==> config.mk <==
export PLATFORM = asap7
export DESIGN_NAME = m_read_return
export DESIGN_NICKNAME = d
export VERILOG_FILES = /design/src/rtl/m_mem_map_pkg.sv /design/src/rtl/m_region_decode.sv /design/src/rtl/m_read_return.sv
export SDC_FILE = /design/constraint.sdc
export NUM_CORES = 1
export LEC_CHECK = 0
export BUFFER_PORTS_ARGS = -buffer_cell BUFx2_ASAP7_75t_R
export CORE_MARGIN = 2.5
export CORE_UTILIZATION = 51
export CORNER = BC
export CTS_BUF_LIST = BUFx4_ASAP7_75t_R BUFx8_ASAP7_75t_R
export DETAILED_ROUTE_END_ITERATION = 7
export MAX_ROUTING_LAYER = M5
export PLACE_DENSITY = 0.95
export SYNTH_ARGS = -nofsm -noshare
export SYNTH_HDL_FRONTEND = slang
export SYNTH_SLANG_ARGS = --single-unit
==> constraint.sdc <==
# times in ps, capacitances in fF
create_clock -name clk -period 190 [get_ports clk]
set_input_delay 28.5 -clock clk [delete_from_list [all_inputs] [get_ports clk]]
set_output_delay 28.5 -clock clk [all_outputs]
set_load 1 [all_outputs]
==> src/rtl/m_mem_map_pkg.sv <==
// m_mem_map_pkg
// Shared memory-map definitions for the CPU memory decoders (read and write side).
//   region_t   : region encoding driven on the decoders' sel outputs
//   *_LO/*_HI  : inclusive 12-bit address bounds of each region
//   rd_state_t : state encoding of the read-return FSM
//   strobe_of  : one-hot {instr, mmr, stack} strobe pattern for a region
package m_mem_map_pkg;

    typedef enum logic [1:0] {
        REG_INSTR = 2'd0,
        REG_MMR   = 2'd1,
        REG_STACK = 2'd2
    } region_t;

    localparam logic [11:0] INSTR_LO = 12'h000;
    localparam logic [11:0] INSTR_HI = 12'h400;
    localparam logic [11:0] MMR_LO   = 12'h401;
    localparam logic [11:0] MMR_HI   = 12'h44B;
    localparam logic [11:0] STACK_LO = 12'h44C;
    localparam logic [11:0] STACK_HI = 12'hFFF;

    typedef enum logic [1:0] {
        ST_IDLE  = 2'd0,
        ST_ISSUE = 2'd1,
        ST_WAIT  = 2'd2,
        ST_RESP  = 2'd3
    } rd_state_t;

    // One-hot strobe vector ordered {instr, mmr, stack}.
    function automatic logic [2:0] strobe_of(input region_t r);
        logic [2:0] s;
        case (r)
            REG_INSTR: s = 3'b100;
            REG_MMR:   s = 3'b010;
            REG_STACK: s = 3'b001;
            default:   s = 3'b000;
        endcase
        return s;
    endfunction

endpackage

==> src/rtl/m_region_decode.sv <==
// m_region_decode
// Combinational address-to-region decoder shared by the read and write paths.
//   addr_i   in  12  CPU address
//   region_o out  2  decoded region (every address maps to exactly one region)
module m_region_decode
    import m_mem_map_pkg::*;
(
    input  logic [11:0] addr_i,
    output region_t     region_o
);

    // Inclusive range compare; the instruction floor (0) and stack ceiling
    // (0xFFF) are implied by the 12-bit address width.
    always_comb begin
        region_o = REG_STACK;
        if (addr_i <= INSTR_HI) begin
            region_o = REG_INSTR;
        end else if ((addr_i >= MMR_LO) && (addr_i <= MMR_HI)) begin
            region_o = REG_MMR;
        end else begin
            region_o = REG_STACK;
        end
    end

endmodule

==> src/rtl/m_read_return.sv <==
// m_read_return
// Read-side memory front end: accepts a CPU read, strobes the decoded region
// once, waits that region's fixed latency, and returns the captured word with a
// one-cycle valid pulse.
//   clk, rst_n                      clock, async active-low reset
//   MEMREAD, addr                   read request (sampled while ready=1)
//   ready                           idle, request accepted this cycle
//   rd_addr, sel                    latched address/region, held until next accept
//   rd_instr, rd_mmr, rd_stack      one-cycle region read strobes
//   instr_data, mmr_data, stack_data region read data buses
//   data_out, data_valid            returned word and its one-cycle valid pulse
module m_read_return
    import m_mem_map_pkg::*;
#(
    parameter int DATA_W    = 16,
    parameter int INSTR_LAT = 1,
    parameter int MMR_LAT   = 1,
    parameter int STACK_LAT = 2
) (
    input  logic              clk,
    input  logic              rst_n,
    input  logic              MEMREAD,
    input  logic [11:0]       addr,
    output logic              ready,
    output logic [11:0]       rd_addr,
    output logic [1:0]        sel,
    output logic              rd_instr,
    output logic              rd_mmr,
    output logic              rd_stack,
    input  logic [DATA_W-1:0] instr_data,
    input  logic [DATA_W-1:0] mmr_data,
    input  logic [DATA_W-1:0] stack_data,
    output logic [DATA_W-1:0] data_out,
    output logic              data_valid
);

    // The wait counter is 3 bits, so each latency must lie in 1..7.
    if ((INSTR_LAT < 1) || (INSTR_LAT > 7)) begin : g_bad_instr_lat
        $error("m_read_return: INSTR_LAT must be in 1..7");
    end
    if ((MMR_LAT < 1) || (MMR_LAT > 7)) begin : g_bad_mmr_lat
        $error("m_read_return: MMR_LAT must be in 1..7");
    end
    if ((STACK_LAT < 1) || (STACK_LAT > 7)) begin : g_bad_stack_lat
        $error("m_read_return: STACK_LAT must be in 1..7");
    end

    localparam logic [2:0] INSTR_LAT_C = 3'(INSTR_LAT);
    localparam logic [2:0] MMR_LAT_C   = 3'(MMR_LAT);
    localparam logic [2:0] STACK_LAT_C = 3'(STACK_LAT);

    function automatic logic [2:0] lat_of(input region_t r);
        logic [2:0] l;
        case (r)
            REG_INSTR: l = INSTR_LAT_C;
            REG_MMR:   l = MMR_LAT_C;
            REG_STACK: l = STACK_LAT_C;
            default:   l = INSTR_LAT_C;
        endcase
        return l;
    endfunction

    rd_state_t         state_q;
    logic [2:0]        cnt_q;
    logic              ready_q;
    logic [11:0]       rd_addr_q;
    region_t           sel_q;
    logic              rd_instr_q;
    logic              rd_mmr_q;
    logic              rd_stack_q;
    logic [DATA_W-1:0] data_out_q;
    logic              data_valid_q;

    region_t           region_s;
    logic [DATA_W-1:0] sel_data_s;

    m_region_decode u_region_decode (
        .addr_i   (addr),
        .region_o (region_s)
    );

    // Only the latched region's bus is looked at; the others are don't-care.
    always_comb begin
        sel_data_s = {DATA_W{1'b0}};
        case (sel_q)
            REG_INSTR: sel_data_s = instr_data;
            REG_MMR:   sel_data_s = mmr_data;
            REG_STACK: sel_data_s = stack_data;
            default:   sel_data_s = {DATA_W{1'b0}};
        endcase
    end

    // Read FSM with wait counter, capture register and registered outputs.
    // ready_q stays low while rst_n is asserted and rises on the first edge
    // after release, so a request can never be accepted in that first cycle.
    always_ff @(posedge clk or negedge rst_n) begin
        if (!rst_n) begin
            state_q      <= ST_IDLE;
            cnt_q        <= 3'd0;
            ready_q      <= 1'b0;
            rd_addr_q    <= 12'h000;
            sel_q        <= REG_INSTR;
            rd_instr_q   <= 1'b0;
            rd_mmr_q     <= 1'b0;
            rd_stack_q   <= 1'b0;
            data_out_q   <= {DATA_W{1'b0}};
            data_valid_q <= 1'b0;
        end else begin
            // Strobes and valid are single-cycle pulses by default.
            rd_instr_q   <= 1'b0;
            rd_mmr_q     <= 1'b0;
            rd_stack_q   <= 1'b0;
            data_valid_q <= 1'b0;
            case (state_q)
                ST_IDLE: begin
                    if (!ready_q) begin
                        ready_q <= 1'b1;
                    end else if (MEMREAD) begin
                        ready_q    <= 1'b0;
                        rd_addr_q  <= addr;
                        sel_q      <= region_s;
                        cnt_q      <= lat_of(region_s);
                        {rd_instr_q, rd_mmr_q, rd_stack_q} <= strobe_of(region_s);
                        state_q    <= ST_ISSUE;
                    end else begin
                        state_q <= ST_IDLE;
                    end
                end
                ST_ISSUE: begin
                    state_q <= ST_WAIT;
                end
                ST_WAIT: begin
                    cnt_q <= cnt_q - 3'd1;
                    if (cnt_q == 3'd1) begin
                        data_out_q   <= sel_data_s;
                        data_valid_q <= 1'b1;
                        state_q      <= ST_RESP;
                    end else begin
                        state_q <= ST_WAIT;
                    end
                end
                ST_RESP: begin
                    ready_q <= 1'b1;
                    state_q <= ST_IDLE;
                end
                default: begin
                    ready_q <= 1'b0;
                    cnt_q   <= 3'd0;
                    state_q <= ST_IDLE;
                end
            endcase
        end
    end

    assign ready      = ready_q;
    assign rd_addr    = rd_addr_q;
    assign sel        = sel_q;
    assign rd_instr   = rd_instr_q;
    assign rd_mmr     = rd_mmr_q;
    assign rd_stack   = rd_stack_q;
    assign data_out   = data_out_q;
    assign data_valid = data_valid_q;

endmodule

==> results of run 1 <==
[Yosys cell counts]
| master | n | area, sq um |
|---|---|---|
| AND2x2 | 30 | 2.62 |
| AND3x1 | 1 | 0.0875 |
| AND4x1 | 1 | 0.102 |
| AND4x2 | 2 | 0.233 |
| AO211x2 | 1 | 0.233 |
| AO21x1 | 33 | 2.89 |
| AO221x1 | 16 | 2.33 |
| AO22x1 | 1 | 0.131 |
| AOI211x1 | 1 | 0.175 |
| AOI21x1 | 2 | 0.233 |
| AOI221x1 | 1 | 0.204 |
| BUFx12f | 1 | 0.262 |
| BUFx2 | 4 | 0.292 |
| BUFx3 | 3 | 0.262 |
| BUFx4f | 1 | 0.117 |
| BUFx6f | 2 | 0.292 |
| DFFASRHQNx1 | 40 | 15.2 |
| INVx1 | 42 | 1.84 |
| INVx3 | 1 | 0.0729 |
| INVx4 | 1 | 0.0875 |
| NAND2x1 | 5 | 0.437 |
| OA211x2 | 1 | 0.117 |
| OA21x2 | 19 | 1.94 |
| OR2x2 | 1 | 0.0875 |
| OR3x1 | 3 | 0.262 |
| OR4x1 | 3 | 0.306 |
| OR5x1 | 1 | 0.117 |
| TIEHIx1 | 1 | 0.0437 |
| XOR2x2 | 1 | 0.160 |
[stage by stage]
stage | worst slack, ps | total power [uW]
2_1_floorplan | 20.0 | 1130
3_3_place_gp | 22.2 | 1340
3_5_place_dp | 19.6 | 1360
4_1_cts | 8.97 | 1560
5_1_grt | 4.21 | 1610
6_report | 10.6 | 1550
[final timing paths]
check | startpoint | end | depth (start not counted)
worst max-delay path | sel[0] | sel[0] | 3
worst min-delay path | rst_n | data_out[7] | 1
worst max register to register | state_q[0] | data_out[0] | 5
worst min register to register | ready | ready | 1
max in group asynchronous | rst_n | rd_addr[3] | 1
min in group clk | addr[11] | rd_mmr | 3
[routing by layer]
metal,GRT usage,vias to the layer above,share of wire
M7,-,-,0
M6,-,0,0
M5,0.0372,0,0.10
M4,0.0358,60,0.17
M3,0.103,217,0.40
M2,0.123,1287,0.33
M1,-,976,-
[flip-flops by register name (all words and copies together) (netlist names)]
signal / count
cnt_q: 3
data_valid: 1
rd_stack: 1
rd_addr: 12
rd_instr: 1
sel: 2
state_q: 2
ready: 1
rd_mmr: 1
data_out: 16
[power by group]
| part | internal [uW] | leakage (uW) | switching, uW |
|---|---|---|---|
| logic | 404 | 0.0148 | 356 |
| registers | 519 | 0.00465 | 63.2 |
| clock network | 111 | 0.000685 | 95.0 |
[cell families (layout without fill, tap and decap cells)]
group | after synthesis | after routing | synth area share
compound gates | 75 | 75 | 0.265
simple gates | 47 | 47 | 0.137
other cells | 1 | 40 | 0.00141
xor+xnor | 1 | 1 | 0.00516
flops | 40 | 40 | 0.488
buf+inv | 55 | 159 | 0.104
[cell type report]
type / instances / share of cell area
flip-flops and latches: 40 / 0.360
multi-input cells: 123 / 0.301
repair buffers: 107 / 0.190
inverters: 44 / 0.0475
tie cells: 40 / 0.0416
well taps: 56 / 0.0388
clock buffers: 8 / 0.0211
[timing repair]
action | 4_1_cts | 5_1_grt
resized for setup | 0 | 0
endpoints found under the hold margin | 1 | 0
endpoints found under the setup margin | 0 | 0
hold buffers | 1 | 0
==> run metrics, run 1 <==
outcome=complete, no violations; first-pass iteration count of the detailed router=4; WL per Instance=between 1.5 and 2 microns; chip width=12.8 microns; critical path capture point type=output pin; final core occ=0.721; Worst Skew=~2.1 ps; Post-route DRC=0; area of the mapped netlist=about 31 sq um; Worst Hold Class=in -> async; first-pass GRT wire length=between 1000 and 1500 microns; clock slew at the register clock pins of the worst setup and hold paths=approximately 16 ps; Syn Inst Count=approximately 220; port buffer count=97; M4 routed WL=roughly 140 microns; drt initial violations=88; Root Driver=BUFx4; io pins=98; die area=164 sq um; via density per instance=between 6 and 7; worst-skew pair later-pin latency=a little over 40 ps; total global routing overflow=0; crit share post-route=0.944; Reg2Reg Setup Slack=14 ps; Routed Antenna Nets=0; CP arrival=around 150 ps; DR vias=~2500; largest stage delay on the critical path=roughly 60 ps; RSZ-0062 raised after global routing=no; most frequent cells in the layout=98 x BUFx2, 42 x INVx1, 40 x DFFASRHQNx1, 40 x TIEHIx1, 33 x AO21x1; crit path time final=roughly 180 ps; Critical Path Start Type=flop; CTS sink count=40; Post-DP Area=about 40 sq um; largest net degree at the start of global routing=a little over 40; FP Rows=28; Rel. slew slack=0.588; CTS H-tree depth=2; CP Buf/Inv Count=3; PwrDens=36800 nW/um^2; Synth Area per Inst=about 0.14 sq um; commonest non-fill, non-tap cell in the layout=BUFx2; CP max stage cell=DFFASRHQNx1; Filler Cells Inserted=around 320; Top delay family on crit path=flip-flops; Detail Route M3 WL=approximately 330 microns; Final nets=roughly 420; TritonCTS Buffers=5; M2 WL=between 200 and 300 microns; post-DP HPWL=between 700 and 800 microns; Tightest Pin Transition=132 ps; area of the multi-input gates=12.7 sq um; worst-path cell chain=INVx1 > BUFx3 > BUFx2; library cells used by synthesis=29; final hold slack=5.90 ps; final instance area=42.1 sq um; vias in the first global route=2438; Warnings, synthesis=1; setup TNS=0 ps; Setup CP Type=reg -> out; die height=~13 microns; post-synthesis register bit count=40; Seq. cell area=between 15 and 20 sq um; Max Freq=between 5000 and 6000 MHz; layout cell share with drive strength beyond 1=0.475; Bufs on Longest Clock Path=2; max-capacitance violation count=0; Pins Over Slew Limit=0; Final Hold Fails=0; # Post-CTS Setup Buffers=0; Placed Cells=between 400 and 500; Seq/Total Area, Yosys=0.488; Req. time, crit path=162 ps; CP max FO=8; Antenna Cells=0; Total GRT Usage=0.0784; worst vdd ir=between 0.008 and 0.009 V; CTS tree=done; final non-filler cell total=around 420; Setup Viol. Count Final=0; LEAKAGE=slightly above 0.02 uW; Routed WL=between 800 and 900 microns; CORE AREA=around 60 sq um; gpl congestion=0.617; area delta synth->final=35.4%; Initial Util=0.533
Power figures use the tool's default switching activity.
==> inputs of run 2 (changes only) <==
--- a/config.mk
+++ b/config.mk
@@ -7,12 +7,15 @@
 export LEC_CHECK = 0
 export BUFFER_PORTS_ARGS = -buffer_cell BUFx2_ASAP7_75t_R
 export CORE_MARGIN = 2.5
-export CORE_UTILIZATION = 51
+export CORE_UTILIZATION = 52
 export CORNER = BC
 export CTS_BUF_LIST = BUFx4_ASAP7_75t_R BUFx8_ASAP7_75t_R
 export DETAILED_ROUTE_END_ITERATION = 7
 export MAX_ROUTING_LAYER = M5
 export PLACE_DENSITY = 0.95
+export SETUP_SLACK_MARGIN = 40.0
 export SYNTH_ARGS = -nofsm -noshare
 export SYNTH_HDL_FRONTEND = slang
+export SYNTH_HIERARCHICAL = 1
+export SYNTH_MINIMUM_KEEP_SIZE = 0
 export SYNTH_SLANG_ARGS = --single-unit
==> run 2 against run 1 <==
Power grew 34%. Cell count grew 8.4%. Count of clock-buffer cells in the layout is the same. Clock power is essentially flat. Sequential share of layout area shrank 4.0 points. Wire length grew 23%. Critical endpoint is now data_out[4].
==> run metrics, run 2 <==
final instance area=approximately 47 sq um; port buffer count=97; area delta synth->final=46.3%; Routed Antenna Nets=0; clock slew at the register clock pins of the worst setup and hold paths=~16 ps; Synth top cells by count=40 x DFFASRHQNx1, 38 x INVx1, 32 x AND2x2, 30 x AO21x1, 19 x OA21x2; worst-skew pair later-pin latency=slightly above 40 ps; Pins Over Slew Limit=0; gpl congestion=about 0.58; hold path startpoint=addr[6]; DR vias=approximately 3000; FFs w/ async S/R, synth=1.00; crit path time final=roughly 160 ps; Req. time, crit path=roughly 220 ps; Synth Area per Inst=approximately 0.14 sq um; CP Buf/Inv Count=2; Initial Util=0.547; FF-to-FF path depth=6; Tightest Pin Transition=about 130 ps; Top delay family on crit path=compound AO/OA/AOI/OAI gates; Seq/Total Area, Yosys=0.468; Filler Cells Inserted=255; Warnings, synthesis=33; CORE AREA=roughly 59 sq um; total power=2070 uW; Yosys top cell area share=0.468; chip width=~13 microns; critical path capture point type=flop; Critical Path Start Type=flop; CTS sink count=40; hold depth=2; CTS tree=done; WL per Instance=approximately 2.2 microns; commonest non-fill, non-tap cell in the layout=BUFx2; LEAKAGE=between 0.02 and 0.03 uW; Seq. cell area=15.2 sq um; Root Driver=BUFx4; post-synthesis register bit count=40; Final nets=~460; CTS H-tree depth=2; area of the mapped netlist=32.4 sq um; layout cell share with drive strength beyond 1=0.537; most frequent cells in the layout=100 x BUFx2, 40 x DFFASRHQNx1, 40 x TIEHIx1, 35 x INVx1, 30 x AO21x1; io pins=98; r2r endpoint=data_out[4]; largest net degree at the start of global routing=a little over 40; drt initial violations=around 100; max reg flops=16; Worst Skew=about 2.2 ps; Setup CP Type=reg -> reg; Worst Hold Class=in -> reg; die area=roughly 170 sq um; Antenna Cells=0; first-pass iteration count of the detailed router=4; max-capacitance violation count=0; Worst R2R Start=sel[0]; Total GRT Usage=0.0896; total global routing overflow=0; Post-DP Area=around 42 sq um; Final Hold Fails=0; vias in the first global route=approximately 2700; CP max FO=7; outcome=complete, no violations; Bufs on Longest Clock Path=2; CP max stage cell=DFFASRHQNx1; Hold Path End=rd_addr[6]; post-DP HPWL=700 microns; Syn Inst Count=~230; worst-path cell chain=BUFx6f > BUFx12f > AND2x4 > AO21x1 > AO221x2 > OA21x2; die height=around 13 microns; PwrDens=~44000 nW/um^2; worst vdd ir=0.0106 V; Max Freq=between 6000 and 7000 MHz; area of the multi-input gates=~15 sq um; library cells used by synthesis=31; CP arrival=191 ps; largest stage delay on the critical path=46 ps; post-synth top area cell=DFFASRHQNx1; Setup Viol. Count Final=0; first-pass GRT wire length=between 1000 and 1500 microns; RSZ-0062 raised after global routing=yes; Post-synth top flop=DFFASRHQNx1; most numerous cell in the Yosys netlist=DFFASRHQNx1; Routed WL=1020 microns; crit share post-route=0.850; via density per instance=around 6.5; TritonCTS Buffers=5; Synth area leaders=DFFASRHQNx1 47%, AND2x2 8.6%, AO21x1 8.1%; setup TNS=0 ps; Rel. slew slack=0.584; Post-route DRC=0; FP Rows=28; Reg2Reg Setup Slack=approximately 29 ps
## run 2: how the worst max path moves through the flow
stage	startpoint	endpoint	slack, ps	depth (start not counted)
global placement	addr[5]	cnt_q[1]	13	8
finish	sel[0]	data_out[4]	29	6
detailed placement	addr[5]	cnt_q[1]	10	8
global route	sel[0]	data_out[11]	27	6
CTS	sel[0]	data_out[11]	30	6
floorplan	state_q[0]	data_out[5]	28	6
## run 2: cell families after synthesis
family | synth area share
AND/OR/NAND/NOR | 0.170
buffers and inverters | 0.0963
AO/OA/AOI/OAI | 0.259
XOR/XNOR | 0.00495
other | 0.00135
flip-flops | 0.468
## run 2: area by class of cell
class,count,area share
sequential,40,0.320
timing repair buffer,129,0.229
inverter,41,0.0437
multi-input combinational,137,0.313
clock buffer,8,0.0188
timing repair inverter,2,0.00431
tap,56,0.0345
tie,40,0.0369
## run 2: routing by layer
metal	up-vias	GRT usage	routed length, microns
M2	1512	0.110	248
M3	292	0.138	489
M1	1058	-	-
M4	68	0.0453	183
M5	0	0.0466	96
M6	0	-	0
M7	-	-	0
## run 2: stage by stage
step	utilization	std cells	hold WS (ps)	setup WS, ps
2_1_floorplan	-	271	11.6	27.7
3_3_place_gp	0.716	418	41.6	13.0
3_5_place_dp	0.716	418	42.0	10.4
4_1_cts	0.780	446	0.147	30.5
5_1_grt	0.800	453	1.45	26.8
6_report	0.800	453	2.29	28.5
## run 2: repair_timing
item                                    CTS  global route
gates resized for setup                  27            16
setup buffers                            16             2
hold buffers                              2             3
gates cloned                              2             2
hold endpoints to repair                  2             3
endpoints found under the setup margin   39            39
pin swaps                                 6             9
## run 2: worst reg2reg max path, stage by stage, from the launching register on
cell	delay, ps
DFFASRHQNx1	46
BUFx6f	19
BUFx12f	18
AND2x4	15
AO21x1	11
AO221x2	24
OA21x2	16
## run 2: report_power, final
group | internal, uW | switching, uW | total, uW | leakage [uW]
Combinational | 695 | 550 | 1240 | 0.0203
Sequential | 537 | 84.3 | 621 | 0.00466
Clock | 111 | 96.9 | 208 | 0.000685
==> inputs of run 3 (changes only) <==
--- a/config.mk
+++ b/config.mk
@@ -5,9 +5,10 @@
 export SDC_FILE = /design/constraint.sdc
 export NUM_CORES = 1
 export LEC_CHECK = 0
+export ABC_AREA = 1
 export BUFFER_PORTS_ARGS = -buffer_cell BUFx2_ASAP7_75t_R
 export CORE_MARGIN = 2.5
-export CORE_UTILIZATION = 52
+export CORE_UTILIZATION = 54
 export CORNER = BC
 export CTS_BUF_LIST = BUFx4_ASAP7_75t_R BUFx8_ASAP7_75t_R
 export DETAILED_ROUTE_END_ITERATION = 7
==> constraint.sdc (replaced) <==
# times in ps, capacitances in fF
create_clock -name clk -period 150 [get_ports clk]
set_input_delay 22.5 -clock clk [delete_from_list [all_inputs] [get_ports clk]]
set_output_delay 22.5 -clock clk [all_outputs]
set_load 1 [all_outputs]
==> run 3 against run 2 <==
The run now ends with setup timing unresolved. Flip-flop and latch count unchanged. Wire length is 41% higher. Clock skew rose by 1.1 ps. Critical path type unchanged. Largest power group unchanged.
==> run metrics, run 3 <==
final hold slack=around 1.6 ps; Post-synth top flop=DFFASRHQNx1; max-capacitance violation count=0; Bufs on Longest Clock Path=2; PwrDens=~52000 nW/um^2; CORE AREA=about 71 sq um; FFs w/ async S/R, synth=1.00; Synth area leaders=DFFASRHQNx1 38%, NAND3x1 14%, NAND2x1 12%; M2 WL=404 microns; layout cell share with drive strength beyond 1=0.503; Top delay family on crit path=flip-flops; Detail Route M3 WL=~760 microns; commonest non-fill, non-tap cell in the layout=BUFx3; TritonCTS Buffers=5; Root Driver=BUFx4; outcome=finished with violations; clock slew at the register clock pins of the worst setup and hold paths=22 ps; Final nets=around 580; Routed Antenna Nets=0; final instance area=roughly 62 sq um; chip width=around 14 microns; PnR worst setup slack=-12.8 ps; Worst Skew=around 3.3 ps; worst vdd ir=roughly 0.013 V; worst-path cell chain=AND2x2 > NAND2x2 > BUFx6f > NOR2x2 > AOI21x1; failing checks=setup timing; library cells used by synthesis=24; Critical Path Start Type=flop; WL per Instance=~2.5 microns; M4 routed WL=roughly 180 microns; worst-skew pair later-pin latency=around 44 ps; max reg flops=16; Rel. slew slack=0.794; Routed WL=between 1000 and 1500 microns; total net switching power=1380 uW; crit share post-route=1.09; clock power share=0.078; largest net degree at the start of global routing=37; CP max FO=6; LEAKAGE=0.0384 uW; post-synth top area cell=DFFASRHQNx1; Post-DP Area=between 50 and 60 sq um; drt initial violations=95; Synth Area per Inst=roughly 0.14 sq um; CTS tree=done; DR vias=3725; Synth top cells by count=56 x NAND2x1, 40 x DFFASRHQNx1, 39 x INVx1, 39 x OAI21x1, 34 x NAND3x1; FP Rows=31; Sequential Power Share=0.237; io pins=slightly below 100; Worst Hold Class=in -> reg; RSZ-0062 raised after global routing=yes; FF-to-FF path depth=5; Req. time, crit path=around 180 ps; vias in the first global route=~3600; combinational power share=0.685; Pins Over Slew Limit=0; area delta synth->final=54.9%; CP arrival=between 150 and 200 ps; first-pass GRT wire length=~2000 microns; most frequent cells in the layout=99 x BUFx3, 76 x BUFx2, 41 x NAND2x1, 40 x DFFASRHQNx1, 40 x TIEHIx1; setup TNS=-251 ps; CP max stage cell=DFFASRHQNx1; Max Freq=roughly 6000 MHz; highest routed layer=M5; CP Buf/Inv Count=1; Setup CP Type=reg -> reg; Syn Inst Count=between 200 and 300; critical path capture point type=flop; Yosys top cell area share=0.378; Setup Viol. Count Final=37; CTS sink count=40; Antenna Cells=0; hold depth=4; post-synthesis register bit count=40; Final Hold Fails=0; CTS H-tree depth=2; Warnings, synthesis=33; post-DP HPWL=855 microns; first-pass iteration count of the detailed router=4; die height=around 14 microns; via density per instance=approximately 6.4; Post-route DRC=0; Tightest Pin Transition=roughly 66 ps; crit path time final=approximately 160 ps; Initial Util=0.561; port buffer count=97; Filler Cells Inserted=approximately 250; die area=between 150 and 200 sq um; Total GRT Usage=0.113; cell internal pwr=approximately 1800 uW; largest stage delay on the critical path=58 ps; most numerous cell in the Yosys netlist=NAND2x1; CP Depth=5; gpl congestion=around 0.56; total global routing overflow=0; sw frac=0.427; Seq/Total Area, Yosys=0.378; area of the mapped netlist=approximately 40 sq um
## run 3: cell types whose count changed after synthesis, moves of 11 or more
cell | previous run | this run
AND2x2 | 32 | 3
AO21x1 | 30 | 2
NAND2x1 | 2 | 56
AND3x1 | 3 | 17
AO221x1 | 11 | 0
OAI21x1 | 3 | 39
NAND3x1 | 0 | 34
## run 3: worst register-to-register path, delay by kind of cell (launching register included)
kind            cells  stage delay [ps]
compound gates      1               12
buf+inv             1               20
flops               1               58
simple gates        3               60
## run 3: stage by stage
step	std cells	setup slack, ps	utilization	total power [uW]
after floorplan	332	-11.1	-	1910
after detailed placement	497	-4.44	0.725	2260
final	583	-12.8	0.869	3220
after global routing	583	-14.9	0.869	3310
after CTS	565	-2.39	0.839	2960
after global placement	497	0.994	0.725	2220
## run 3: kinds of logic after synthesis
group                     after synthesis  synth area share
DFF                                    40             0.378
buffers and inverters                  65            0.0986
AOI/OAI and AO/OA                      59             0.166
other                                   1           0.00109
xor gates and xnor gates                2           0.00801
and+or+nand+nor                       126             0.348
## run 3: power by group through the flow
stage | combinational, uW | clock (uW) | sequential, uW
2_1_floorplan | 1160 | 0 | 751
6_report | 2210 | 251 | 765
3_5_place_dp | 1470 | 0 | 786
5_1_grt | 2280 | 258 | 770
4_1_cts | 1970 | 243 | 750
3_3_place_gp | 1440 | 0 | 781
## run 3: repair_timing
item,CTS,global route
hold endpoints to repair,15,0
setup buffers,40,18
endpoints found under the setup margin,75,75
cloned,6,0
pin swaps,16,13
resized for setup,76,12
hold buffers,14,0
## run 3: area by class of cell
cell class              count  area, sq um  area share
clock inverters             3        0.467     0.00752
multi-input cells         187         22.0       0.354
repair buffers            198         17.9       0.288
repair inverters            1       0.0875     0.00141
well taps                  62         1.81      0.0291
clock buffers               5        0.510     0.00822
tie cells                  40         1.75      0.0282
inverters                  47         2.42      0.0390
flip-flops and latches     40         15.2       0.244
## run 3: final timing paths
| kind | slack [ps] | start | endpoint |
|---|---|---|---|
| max | -13 | state_q[0] | sel[1] |
| min | 2 | stack_data[0] | data_out[0] |
| max reg2reg | -13 | state_q[0] | sel[1] |
| min reg2reg | 57 | data_out[5] | data_out[5] |
| max in group asynchronous | 116 | rst_n | rd_addr[2] |
| min in group asynchronous | 8 | rst_n | data_out[9] |
## run 3: routing by layer
metal / up-vias / GRT usage
M3: 320 / 0.192
M1: 1338 / -
M4: 62 / 0.0401
M2: 2005 / 0.156
M5: 0 / 0.0329
M7: - / -
M6: 0 / -
